$ cat src/rtl/spi_io_expander_n_pkg.sv
// Shared definitions for the SPI I/O expander: opcodes, register selects,
// FSM states, STATUS bit positions and the byte-commit record.
package spi_io_expander_n_pkg;

  typedef enum logic [1:0] {
    ST_IDLE = 2'd0,
    ST_CMD  = 2'd1,
    ST_DATA = 2'd2
  } state_e;

  localparam logic [1:0] OP_WRITE = 2'd0;
  localparam logic [1:0] OP_READ  = 2'd1;
  localparam logic [1:0] OP_SET   = 2'd2;
  localparam logic [1:0] OP_CLR   = 2'd3;

  localparam logic [1:0] REG_OUT  = 2'd0;
  localparam logic [1:0] REG_OE   = 2'd1;
  localparam logic [1:0] REG_IN   = 2'd2;
  localparam logic [1:0] REG_STAT = 2'd3;

  localparam int STAT_FERR = 0;
  localparam int STAT_AERR = 1;

  // One completed data byte, applied to the register file a cycle later.
  typedef struct packed {
    logic       vld;
    logic [1:0] op;
    logic [1:0] rsel;
    logic [3:0] bank;
    logic       oor;
    logic [7:0] data;
  } commit_t;

  function automatic logic [7:0] apply_op(input logic [1:0] op,
                                          input logic [7:0] cur,
                                          input logic [7:0] d);
    case (op)
      OP_SET:  return cur | d;
      OP_CLR:  return cur & ~d;
      default: return d;
    endcase
  endfunction

endpackage

$ cat src/rtl/spi_exp_sync.sv
// Multi-flop synchroniser with rise/fall detect on the synchronised level.
module spi_exp_sync #(
  parameter int WIDTH  = 1,
  parameter int STAGES = 2
) (
  input  logic             clk_i,
  input  logic             rst_i,
  input  logic [WIDTH-1:0] d_i,
  output logic [WIDTH-1:0] q_o,
  output logic [WIDTH-1:0] rise_o,
  output logic [WIDTH-1:0] fall_o
);

  logic [STAGES-1:0][WIDTH-1:0] sync_q;
  logic [WIDTH-1:0]             prev_q;

  always_ff @(posedge clk_i) begin
    if (rst_i) begin
      sync_q <= '0;
      prev_q <= '0;
    end else begin
      sync_q <= {sync_q[STAGES-2:0], d_i};
      prev_q <= sync_q[STAGES-1];
    end
  end

  assign q_o    = sync_q[STAGES-1];
  assign rise_o = sync_q[STAGES-1] & ~prev_q;
  assign fall_o = ~sync_q[STAGES-1] & prev_q;

endmodule

$ cat src/rtl/spi_io_expander_n.sv
// SPI mode-0 slave controlling NUM_BANKS 8-bit banks of OUT/OE/IN registers,
// with set/clear ops, burst auto-increment and sticky error status.
module spi_io_expander_n
  import spi_io_expander_n_pkg::*;
#(
  parameter int NUM_BANKS   = 4,
  parameter int SYNC_STAGES = 2
) (
  input  logic                   clk_i,
  input  logic                   rst_i,
  input  logic                   ss_n_i,
  input  logic                   sclk_i,
  input  logic                   mosi_i,
  output logic                   miso_o,
  input  logic [8*NUM_BANKS-1:0] gpio_in_i,
  output logic [8*NUM_BANKS-1:0] gpio_out_o,
  output logic [8*NUM_BANKS-1:0] gpio_oe_o,
  output logic                   frame_err_o
);

  localparam logic [3:0] LAST_BANK = 4'(NUM_BANKS - 1);

  logic sclk_rise, sclk_fall, ss_rise, ss_fall, mosi_s;
  logic sclk_unused_lvl, ss_unused_lvl, mosi_unused_r, mosi_unused_f;
  logic [8*NUM_BANKS-1:0] gin_s, gin_unused_r, gin_unused_f;

  spi_exp_sync #(.WIDTH(1), .STAGES(SYNC_STAGES)) u_sync_sclk (
    .clk_i, .rst_i, .d_i(sclk_i), .q_o(sclk_unused_lvl), .rise_o(sclk_rise), .fall_o(sclk_fall));
  spi_exp_sync #(.WIDTH(1), .STAGES(SYNC_STAGES)) u_sync_ss (
    .clk_i, .rst_i, .d_i(ss_n_i), .q_o(ss_unused_lvl), .rise_o(ss_rise), .fall_o(ss_fall));
  spi_exp_sync #(.WIDTH(1), .STAGES(SYNC_STAGES)) u_sync_mosi (
    .clk_i, .rst_i, .d_i(mosi_i), .q_o(mosi_s), .rise_o(mosi_unused_r), .fall_o(mosi_unused_f));
  spi_exp_sync #(.WIDTH(8*NUM_BANKS), .STAGES(SYNC_STAGES)) u_sync_gin (
    .clk_i, .rst_i, .d_i(gpio_in_i), .q_o(gin_s), .rise_o(gin_unused_r), .fall_o(gin_unused_f));

  state_e                 state_q;
  logic [2:0]             cnt_q;
  logic [6:0]             rx_q;
  logic [7:0]             tx_q;
  logic                   miso_q, ferr_pulse_q, aerr_q, ferr_q, oor_q;
  logic [1:0]             op_q, rsel_q;
  logic [3:0]             bank_q;
  commit_t                cm_q;
  logic [8*NUM_BANKS-1:0] out_q, oe_q;

  logic [7:0] rx_nxt, rd_byte, status;
  logic [2:0] cnt_nxt;
  logic [3:0] bank_inc, ld_bank;
  logic [1:0] ld_op, ld_rsel;
  logic       byte_done, cmd_oor, ld_oor;

  assign status = {LAST_BANK, 2'b00, aerr_q, ferr_q};

  // ld_* is the command context for the byte that starts after this boundary.
  always_comb begin
    rx_nxt    = {rx_q, mosi_s};
    cnt_nxt   = (sclk_rise && state_q != ST_IDLE) ? cnt_q + 3'd1 : cnt_q;
    byte_done = sclk_rise && (state_q != ST_IDLE) && (cnt_q == 3'd7);
    bank_inc  = (bank_q == LAST_BANK) ? 4'd0 : bank_q + 4'd1;
    cmd_oor   = (rx_nxt[5:4] != REG_STAT) && ({1'b0, rx_nxt[3:0]} >= 5'(NUM_BANKS));
    if (state_q == ST_CMD) begin
      ld_op = rx_nxt[7:6]; ld_rsel = rx_nxt[5:4]; ld_bank = rx_nxt[3:0]; ld_oor = cmd_oor;
    end else begin
      ld_op = op_q; ld_rsel = rsel_q; ld_bank = oor_q ? bank_q : bank_inc; ld_oor = oor_q;
    end
    rd_byte = '0;
    if (!ld_oor) begin
      if (ld_rsel == REG_STAT) rd_byte = status;
      else
        for (int b = 0; b < NUM_BANKS; b++)
          if (ld_bank == 4'(b))
            case (ld_rsel)
              REG_OUT: rd_byte = out_q[b*8 +: 8];
              REG_OE:  rd_byte = oe_q[b*8 +: 8];
              default: rd_byte = gin_s[b*8 +: 8];
            endcase
    end
  end

  always_ff @(posedge clk_i) begin
    if (rst_i) begin
      state_q <= ST_IDLE; cnt_q <= '0; rx_q <= '0; tx_q <= '0; miso_q <= 1'b0;
      op_q <= '0; rsel_q <= '0; bank_q <= '0; oor_q <= 1'b0;
      ferr_pulse_q <= 1'b0; aerr_q <= 1'b0; ferr_q <= 1'b0; cm_q <= '0;
    end else begin
      ferr_pulse_q <= 1'b0;
      cm_q.vld     <= 1'b0;
      if (cm_q.vld && cm_q.rsel == REG_STAT) begin
        if (cm_q.data[STAT_FERR]) ferr_q <= 1'b0;
        if (cm_q.data[STAT_AERR]) aerr_q <= 1'b0;
      end
      case (state_q)
        ST_IDLE: begin
          miso_q <= 1'b0;
          if (ss_fall) begin
            state_q <= ST_CMD; cnt_q <= '0; tx_q <= '0;
          end
        end
        default: begin
          if (sclk_rise) begin
            rx_q  <= rx_nxt[6:0];
            cnt_q <= cnt_nxt;
          end
          if (sclk_fall) begin
            miso_q <= tx_q[7];
            tx_q   <= {tx_q[6:0], 1'b0};
          end
          if (byte_done) begin
            op_q <= ld_op; rsel_q <= ld_rsel; bank_q <= ld_bank; oor_q <= ld_oor;
            tx_q <= (ld_op == OP_READ) ? rd_byte : 8'h00;
            if (state_q == ST_CMD) begin
              state_q <= ST_DATA;
              if (ld_oor) begin aerr_q <= 1'b1; ferr_pulse_q <= 1'b1; end
            end else if (op_q != OP_READ) begin
              cm_q <= '{vld: 1'b1, op: op_q, rsel: rsel_q, bank: bank_q, oor: oor_q, data: rx_nxt};
            end
          end
          // A rise landing with the final bit has already completed the byte above.
          if (ss_rise) begin
            state_q <= ST_IDLE; miso_q <= 1'b0;
            if (cnt_nxt != 3'd0) begin ferr_pulse_q <= 1'b1; ferr_q <= 1'b1; end
          end
        end
      endcase
    end
  end

  always_ff @(posedge clk_i) begin
    if (rst_i) begin
      out_q <= '0;
      oe_q  <= '0;
    end else if (cm_q.vld && !cm_q.oor) begin
      for (int b = 0; b < NUM_BANKS; b++)
        if (cm_q.bank == 4'(b)) begin
          if (cm_q.rsel == REG_OUT) out_q[b*8 +: 8] <= apply_op(cm_q.op, out_q[b*8 +: 8], cm_q.data);
          if (cm_q.rsel == REG_OE)  oe_q[b*8 +: 8]  <= apply_op(cm_q.op, oe_q[b*8 +: 8], cm_q.data);
        end
    end
  end

  assign miso_o      = miso_q;
  assign frame_err_o = ferr_pulse_q;
  assign gpio_out_o  = out_q;
  assign gpio_oe_o   = oe_q;

endmodule

$ cat config.mk
export PLATFORM = ihp-sg13g2
export DESIGN_NAME = spi_io_expander_n
export DESIGN_NICKNAME = d
export VERILOG_FILES = /design/src/rtl/spi_io_expander_n_pkg.sv /design/src/rtl/spi_exp_sync.sv /design/src/rtl/spi_io_expander_n.sv
export SDC_FILE = /design/constraint.sdc
export NUM_CORES = 1
export LEC_CHECK = 0
export ABC_AREA = 0
export ABC_CLOCK_PERIOD_IN_PS = 4200
export BUFFER_PORTS_ARGS = -buffer_cell sg13g2_buf_2
export CAP_MARGIN = 20
export CORE_MARGIN = 17
export CORE_UTILIZATION = 30
export CTS_CLUSTER_DIAMETER = 100
export DETAILED_ROUTE_END_ITERATION = 7
export HOLD_SLACK_MARGIN = 0.06
export MAX_ROUTING_LAYER = Metal4
export SETUP_SLACK_MARGIN = 0.3
export SYNTH_ARGS = -nofsm -noshare
export SYNTH_HDL_FRONTEND = slang
export SYNTH_SLANG_ARGS = --single-unit
export TNS_END_PERCENT = 50
$ cat constraint.sdc
create_clock -name clk_i -period 4.2 [get_ports clk_i]
set_input_delay 0.63 -clock clk_i [delete_from_list [all_inputs] [get_ports clk_i]]
set_output_delay 0.63 -clock clk_i [all_outputs]
set_load 0.01 [all_outputs]
==> results.toml, run 1 <==
[floorplan]
well_tap_count = 0
rows = 60
die_x_um = 263.9
ios = 103
dieHeight_um = 263.9
start_util = 0.3047
die_area_um2 = 69650
core_area_um2 = 52040

[clocking]
cts_setup_buffers = 0
clock_latency_ns = 0.38
ctsHtreeMaxLevel = 5
holdBufCountCts = 0
clkSlewWorstSetupHoldPaths_ns = 0.03
cts-buffers-inserted = 49
post_cts_resized = 0
clock-sinks = 187
cts_root_buffer = "buf_8"
clockBufferDepth = 3
cts_tree = "done"

[drt]
dr_total_vias = 7590
drt_iter0_drc = 530
wirelength_mm = 37.64
ant_nets = 0
drt_pre_antenna_iters = 5
avgRoutedWirePerCell_um = 29.40
viasPerCell = 5.930
route.detailed.drc = 0

[place]
portBuffers = 102
dp_slack_ns = 2.132
place_congestion = 0.6198
hpwl_mm = 29.54

[power_and_ir_drop]
peakVddDrop_uv = 5103
leakage_uw = 2.125
power_density_nw_per_um2 = 216.3

[cells_and_area]
nNetsFinal = 1314
diodes = 0
syn_to_final_growth_pct = 23.02
drive_gt1_frac = 0.1320

[job]
cap_violations = 0

[run_status]
status = "finished with violations"
violations = "max-fanout violations"

[global_route]
overflow = 0
antenna_found_initial = 0
grt_pass1_vias = 7608
grt_max_degree = 17
grt.total_usage = 0.09785
grt_pass1_wl_mm = 55.85

[setup_path]
crit_fanout = 8
crit_arrival_ns = 2.39
critPathLaunchType = "flop"
crit_path_end_kind = "flop"
critPathRequiredTime_ns = 4.45
worst-setup-path-type = "reg2reg"

[sta]
hold_viol_final = 0
period_minus_slack_ns = 2.136
relSlewSlack = 0.7325
tns_ns = 0
max_freq_ghz = 0.4682
skew_ns = 0.006454
slew_violations = 0
fin_ws_ns = 2.064
finalSetupViolCount = 0
rsz0062_at_grt = "no"
tightestPinTransition_ns = 0.6708
drv_fanout = 1
fin_crit_sh = 0.5086

[yosys]
synthCells = 945
yosysSeqAreaShare = 0.5777
yosys_warnings = 1
syn_area_per_cell_um2 = 16.78
ys_ff_latch = 187
synth_area_um2 = 15860
synth_cell_types = 37

[min_path]
hold_class = "reg2reg"
==> layer usage <==
layer   track usage  vias up  wire [um]  share of wire
Metal3       0.1261      281      18580           0.49
Metal4    0.0006181        0       1793          0.048
Metal2       0.1595     3502      17260           0.46
Metal5            -        -          0              0
Metal1            -     3807          -              -
==> synthesized netlist by cell type <==
cell | count | area [um^2]
a21o_1 | 5 | 63.50
a21oi_1 | 131 | 1188
a221oi_1 | 11 | 159.7
a22oi_1 | 37 | 401.4
and2_1 | 11 | 99.79
and3_1 | 6 | 76.20
and3_2 | 1 | 12.70
and4_1 | 2 | 29.03
buf_1 | 63 | 457.2
buf_16 | 1 | 45.36
buf_2 | 15 | 136.1
buf_4 | 1 | 14.52
buf_8 | 2 | 47.17
dfrbpq_1 | 187 | 9161
inv_1 | 49 | 266.7
mux2_1 | 8 | 145.2
mux2_2 | 1 | 19.96
nand2_1 | 155 | 1125
nand2b_1 | 2 | 18.14
nand2b_2 | 1 | 14.52
nand3_1 | 7 | 63.50
nand4_1 | 6 | 65.32
nor2_1 | 28 | 203.2
nor2_2 | 7 | 76.20
nor2b_1 | 79 | 716.7
nor2b_2 | 3 | 38.10
nor3_1 | 15 | 136.1
nor3_2 | 4 | 65.32
nor4_1 | 2 | 21.77
nor4_2 | 1 | 21.77
o21ai_1 | 97 | 880.0
or2_1 | 1 | 9.072
or3_1 | 1 | 12.70
or4_1 | 1 | 14.52
tiehi | 1 | 7.258
xnor2_1 | 2 | 29.03
xor2_1 | 1 | 14.52
==> cell usage in the layout, fill, tap and decap left out, types with 8 or more instances in the layout <==
cell,n
nor2b_1,79
buf_8,33
nor2_1,28
a21oi_1,131
and2_1,11
a221oi_1,11
nand2_1,155
mux2_1,8
buf_2,102
inv_1,54
o21ai_1,97
nor3_1,15
buf_16,16
dfrbpq_1,187
tiehi,187
buf_1,75
a22oi_1,37
==> worst max-delay path: stages (launching register included) <==
cell and delay [ns]:
dfrbpq_1 0.24, nand2b_2 0.16, mux2_1 0.29, buf_1 0.24, buf_1 0.18, buf_1 0.19
buf_1 0.20, a21oi_1 0.11, a22oi_1 0.11, a22oi_1 0.08, and3_1 0.13, nor3_2 0.07
==> registers in the layout, indices dropped and copies added, names as in the netlist, 2 cells and up <==
name / count
gpio_oe_o: 32
gpio_out_o: 32
u_sync_gin.q_o: 32
u_sync_gin.sync_q: 32
cm_q: 18
tx_q: 8
rx_q: 7
bank_q: 4
cnt_q: 3
op_q: 2
rsel_q: 2
state_q: 2
==> cell type report <==
| class | count | area (um^2) |
|---|---|---|
| tie | 187 | 1357 |
| timing repair buffer | 177 | 1470 |
| fill | 3291 | 32530 |
| sequential | 187 | 9161 |
| multi-input combinational | 626 | 5723 |
| clock inverter | 5 | 27.22 |
| inverter | 49 | 266.7 |
| clock buffer | 49 | 1504 |
==> metrics by stage <==
stage	power (uW)	util	instance area (um^2)	hold WS (ns)	instances
floorplan	2522	-	17210	0.2464	1131
global placement	2547	0.3455	17980	0.2492	1226
detailed placement	2549	0.3455	17980	0.2495	1226
CTS	4233	0.3749	19510	0.2555	1280
global route	4327	0.3749	19510	0.2623	1280
finish	4219	0.3749	19510	0.2562	1280
==> power by group <==
part	internal, uW	total [uW]	switching [uW]
Clock	1130	1690	553
Sequential	2440	2450	6.13
Combinational	30.1	81.9	51.7
==> kinds of logic after synthesis <==
logic type             after synthesis  share of synthesized area
AND/OR/NAND/NOR                    333                     0.1778
AO/OA/AOI/OAI                      281                     0.1698
flip-flops                         187                     0.5777
buffers and inverters              131                    0.06099
multiplexers                         9                    0.01041
XOR/XNOR                             3                   0.002746
other                                1                  0.0004577
==> worst paths after layout <==
path	start	endpoint	slack, ns	depth (start not counted)
worst min register to register	u_sync_gin.sync_q[14]	u_sync_gin.q_o[14]	0.26	1
worst min-delay path	u_sync_gin.sync_q[14]	u_sync_gin.q_o[14]	0.26	1
worst max-delay path	state_q[0]	tx_q[1]	2.06	11
worst max register to register	state_q[0]	tx_q[1]	2.06	11
(Power assumes the default switching activity.)
==> run 2, diff against run 1 <==
--- a/config.mk
+++ b/config.mk
@@ -6,7 +6,7 @@
 export NUM_CORES = 1
 export LEC_CHECK = 0
 export ABC_AREA = 0
-export ABC_CLOCK_PERIOD_IN_PS = 4200
+export ABC_CLOCK_PERIOD_IN_PS = 2100
 export BUFFER_PORTS_ARGS = -buffer_cell sg13g2_buf_2
 export CAP_MARGIN = 20
 export CORE_MARGIN = 17
==> constraint.sdc (replaced) <==
create_clock -name clk_i -period 2.1 [get_ports clk_i]
set_input_delay 0.315 -clock clk_i [delete_from_list [all_inputs] [get_ports clk_i]]
set_output_delay 0.315 -clock clk_i [all_outputs]
set_load 0.01 [all_outputs]
==> results.toml, run 2 (synthesis results as in run 1) <==
[run_status]
status = "finished with violations"
violations = "max-fanout violations"

[drt]
dr_wl_metal4_mm = 1.877
viasPerCell = 5.817
wl_metal2_mm = 17.76
drt_pre_antenna_iters = 5
route.detailed.drc = 0
dr_total_vias = 7620
wirelength_mm = 37.88
avgRoutedWirePerCell_um = 28.92
ant_nets = 0
drt_iter0_drc = 507
wl_metal3_mm = 18.25

[clocking]
post_cts_resized = 0
clockBufferDepth = 3
ctsHtreeMaxLevel = 5
cts-buffers-inserted = 49
clock_latency_ns = 0.38
cts_root_buffer = "buf_8"
clkSlewWorstSetupHoldPaths_ns = 0.03
clock-sinks = 187
cts_tree = "done"

[sta]
relSlewSlack = 0.7515
fin_ws_ns = 0.3962
tightestPinTransition_ns = 0.6230
fin_crit_sh = 0.8113
tns_ns = 0
finalSetupViolCount = 0
hold_viol_final = 0
drv_fanout = 1
skew_ns = 0.008374
period_minus_slack_ns = 1.704
max_freq_ghz = 0.5869
slew_violations = 0
rsz0062_at_grt = "no"

[place]
hpwl_mm = 29.73
dp_slack_ns = 0.4240
place_congestion = 0.6038
portBuffers = 102

[cells_and_area]
multi_input_area_um2 = 5723
layout.cells.most_common_list = "187 x dfrbpq_1, 187 x tiehi, 155 x nand2_1"
utilization = 0.3832
ff_latch_area_um2 = 9161
fillers = 3312
drive_gt1_frac = 0.1313
syn_to_final_growth_pct = 25.74
nNetsFinal = 1344
diodes = 0

[job]
cap_violations = 0

[floorplan]
well_tap_count = 0
die_x_um = 263.9
start_util = 0.3047
dieHeight_um = 263.9
rows = 60
die_area_um2 = 69650
core_area_um2 = 52040
ios = 103

[setup_path]
crit_arrival_ns = 1.93
worst-setup-path-type = "reg2reg"
critPathRequiredTime_ns = 2.33
crit_fanout = 8
critPathLaunchType = "flop"
crit_path_end_kind = "flop"

[power_and_ir_drop]
power_density_nw_per_um2 = 426.0
peakVddDrop_uv = 8351
leakage_uw = 2.099
p_total_uw = 8494

[global_route]
grt_max_degree = 17
grt.total_usage = 0.09911
grt_pass1_wl_mm = 56.17
antenna_found_initial = 0
overflow = 0
grt_pass1_vias = 7606

[min_path]
hold_class = "in2reg"
==> run 2: changes by cell type in the layout (fill, tap and decap cells not counted), sizes merged <==
cell and delta:
dlygate4sd3 +23, buf +7
==> run 2: final cells by class <==
type,instances,area share
Clock buffer,49,0.07543
Clock inverter,5,0.001365
Inverter,49,0.01338
Multi-Input combinational cell,626,0.2870
Sequential cell,187,0.4594
Tie cell,187,0.06806
Timing Repair Buffer,207,0.09536
==> run 2: power breakdown <==
part / switching [uW] / total [uW] / internal, uW
Combinational: 106 / 189 / 83.1
Clock: 1140 / 3410 / 2270
Sequential: 11.8 / 4900 / 4880
Total: 1260 / 8490 / 7240
==> run 2: final timing paths <==
check / from / to / slack [ns] / depth (start not counted)
setup / recovery: state_q[1] / tx_q[7] / 0.40 / 8
setup reg to reg: state_q[1] / tx_q[7] / 0.40 / 8
hold reg to reg: u_sync_gin.sync_q[14] / u_sync_gin.q_o[14] / 0.25 / 1
hold / removal: gpio_in_i[10] / u_sync_gin.sync_q[10] / 0.09 / 2
==> run 2: layer usage <==
layer / vias to the layer above / part of all wire / track usage
Metal5: - / 0 / -
Metal4: 0 / 0.050 / 0.001422
Metal3: 293 / 0.48 / 0.1230
Metal2: 3454 / 0.47 / 0.1667
Metal1: 3873 / - / -
==> run 2: through the flow <==
| step | cell area, um^2 | hold WS [ns] | std cells |
|---|---|---|---|
| 2_1_floorplan | 17210 | 0.2464 | 1131 |
| 3_5_place_dp | 18020 | 0.2508 | 1231 |
| 4_1_cts | 19560 | 0.06592 | 1286 |
| 6_report | 19940 | 0.09112 | 1310 |
| 5_1_grt | 19940 | 0.06035 | 1310 |
| 3_3_place_gp | 18020 | 0.2491 | 1231 |
==> run 2: critical path, cell delays in order (launching register included) <==
cell	delay, ns
dfrbpq_1	0.22
nand2b_2	0.19
buf_1	0.15
mux2_2	0.17
o21ai_1	0.13
nor3_2	0.31
a21o_1	0.19
a221oi_1	0.05
o21ai_1	0.14
==> run 2: timing repair <==
item,4_1_cts,5_1_grt
endpoints found under the setup margin,0,2
hold endpoints to repair,1,22
setup buffers,0,2
hold buffers,1,22
==> run 3, diff against run 2 <==
--- a/config.mk
+++ b/config.mk
@@ -6,7 +6,7 @@
 export NUM_CORES = 1
 export LEC_CHECK = 0
 export ABC_AREA = 0
-export ABC_CLOCK_PERIOD_IN_PS = 2100
+export ABC_CLOCK_PERIOD_IN_PS = 1700
 export BUFFER_PORTS_ARGS = -buffer_cell sg13g2_buf_2
 export CAP_MARGIN = 20
 export CORE_MARGIN = 17
==> constraint.sdc (replaced) <==
create_clock -name clk_i -period 1.7 [get_ports clk_i]
set_input_delay 0.255 -clock clk_i [delete_from_list [all_inputs] [get_ports clk_i]]
set_output_delay 0.255 -clock clk_i [all_outputs]
set_load 0.01 [all_outputs]
==> results.toml, run 3 (synthesis results as in run 1) <==
[clocking]
clock_latency_ns = 0.37
ctsHtreeMaxLevel = 5
cts_tree = "done"
clock-sinks = 187
cts-buffers-inserted = 49
clkSlewWorstSetupHoldPaths_ns = 0.03
clockBufferDepth = 3
cts_root_buffer = "buf_8"

[power_and_ir_drop]
clock_power_share = 0.398
p_seq_frac = 0.577
peakVddDrop_uv = 8458
leakage_uw = 2.065
power_frac_comb = 0.025
switching_share = 0.1456
p_total_uw = 10490
intPower_uw = 8960
netSwitchingPower_uw = 1527
power_density_nw_per_um2 = 505.3

[floorplan]
dieHeight_um = 263.9
ios = 103
start_util = 0.3047
die_x_um = 263.9
core_area_um2 = 52040
rows = 60
die_area_um2 = 69650
well_tap_count = 0

[drt]
viasPerCell = 5.674
avgRoutedWirePerCell_um = 28.41
dr_total_vias = 7774
ant_nets = 0
route.detailed.drc = 0
wirelength_mm = 38.92
drt_pre_antenna_iters = 7
drt_iter0_drc = 489

[sta]
fin_ws_ns = 0.2634
finalSetupViolCount = 0
skew_ns = 0.006567
tightestPinTransition_ns = 0.5958
tns_ns = 0
slew_violations = 0
drv_fanout = 1
hold_viol_final = 0
max_freq_ghz = 0.6961
fin_crit_sh = 0.8451
rsz0062_at_grt = "yes"
period_minus_slack_ns = 1.437
relSlewSlack = 0.7624

[setup_path]
ff2ff_path_depth = 8
crit_arrival_ns = 1.67
crit_fanout = 8
timing.rr.start = "state_q[1]"
critPathRequiredTime_ns = 1.93
critPathLaunchType = "flop"
r2r-end = "tx_q[2]"
worst-setup-path-type = "reg2reg"
startpoint = "state_q[1]"
crit_path_end_kind = "flop"
cp-endpoint = "tx_q[2]"
reg2reg_slack_ns = 0.26

[place]
dp_slack_ns = 0.09992
portBuffers = 102
dp.cells = 1246
place_congestion = 0.6211
hpwl_mm = 30.16
place_area_um2 = 18170

[cells_and_area]
layout.cells.most_common_list = "187 x tiehi, 184 x dfrbpq_1, 154 x nand2_1"
syn_to_final_growth_pct = 30.89
nNetsFinal = 1404
final_common_cell = "tiehi"
diodes = 0
final_cell_area_um2 = 20760
drive_gt1_frac = 0.1584
fillers = 3235
layoutNonFillerInstCount = 1370

[global_route]
overflow = 0
grt_max_degree = 17
grt.total_usage = 0.1002
antenna_found_initial = 0
grt_pass1_vias = 7770
grt_pass1_wl_mm = 57.05

[job]
cap_violations = 0

[min_path]
hold_class = "in2reg"

[run_status]
status = "finished with violations"
violations = "max-fanout violations"
-- run 3: cell count changes in the layout (fill, tap and decap cells not counted), moves of 9 or more --
cell           change
buf_8              +9
dlygate4sd3_1     +12
buf_2             +14
buf_1             +20
-- run 3: power groups by stage --
stage,Sequential [uW],Clock [uW],Combinational [uW]
after floorplan,6090,0,137
after global placement,6100,0,196
after detailed placement,6100,0,198
after CTS,6050,4220,253
after global routing,6050,4410,293
final,6050,4180,263
-- run 3: metrics by stage --
stage | hold slack [ns] | utilization
after floorplan | 0.2464 | -
after global placement | 0.2494 | 0.3491
after detailed placement | 0.2494 | 0.3491
after CTS | 0.08130 | 0.3927
after global routing | 0.07852 | 0.3989
final | 0.09411 | 0.3989
-- run 3: area by class of cell --
| cell class | count | area (um^2) | share of cell area |
|---|---|---|---|
| clock buffers | 49 | 1504 | 0.07247 |
| clock inverters | 5 | 27.22 | 0.001311 |
| inverters | 49 | 266.7 | 0.01285 |
| multi-input cells | 626 | 5781 | 0.2785 |
| flip-flops and latches | 187 | 9166 | 0.4416 |
| tie cells | 187 | 1357 | 0.06538 |
| repair buffers | 267 | 2654 | 0.1279 |
-- run 3: worst max-delay path, stage by stage (launching register included) --
cell and delay [ns]:
dfrbpq_2 0.19, nand2b_2 0.17, mux2_2 0.21, buf_2 0.14
buf_1 0.10, nand2_1 0.08, a22oi_1 0.15, a221oi_1 0.13
o21ai_1 0.13
-- run 3: worst min-delay path by stage --
stage                          startpoint                  to  slack [ns]  depth (start not counted)
finish                              rst_i             tx_q[1]        0.09                          2
global route                        rst_i             tx_q[1]        0.08                          2
CTS                                 rst_i             tx_q[1]        0.08                          2
detailed placement  u_sync_gin.sync_q[13]  u_sync_gin.q_o[13]        0.25                          1
global placement    u_sync_gin.sync_q[15]  u_sync_gin.q_o[15]        0.25                          1
floorplan            u_sync_gin.sync_q[0]   u_sync_gin.q_o[0]        0.25                          1
-- run 3: metal layers --
metal,vias up,track usage,wire length (um)
Metal2,3465,0.1649,18070
Metal3,318,0.1268,18710
Metal4,0,0.001854,2146
Metal1,3991,-,-
Metal5,-,-,0
-- run 3: timing repair --
item,CTS,global route
endpoints found under the hold margin,35,0
gates resized for setup,12,31
hold buffers,35,0
endpoints found under the setup margin,23,46
pin swaps,4,24
setup buffers,12,23
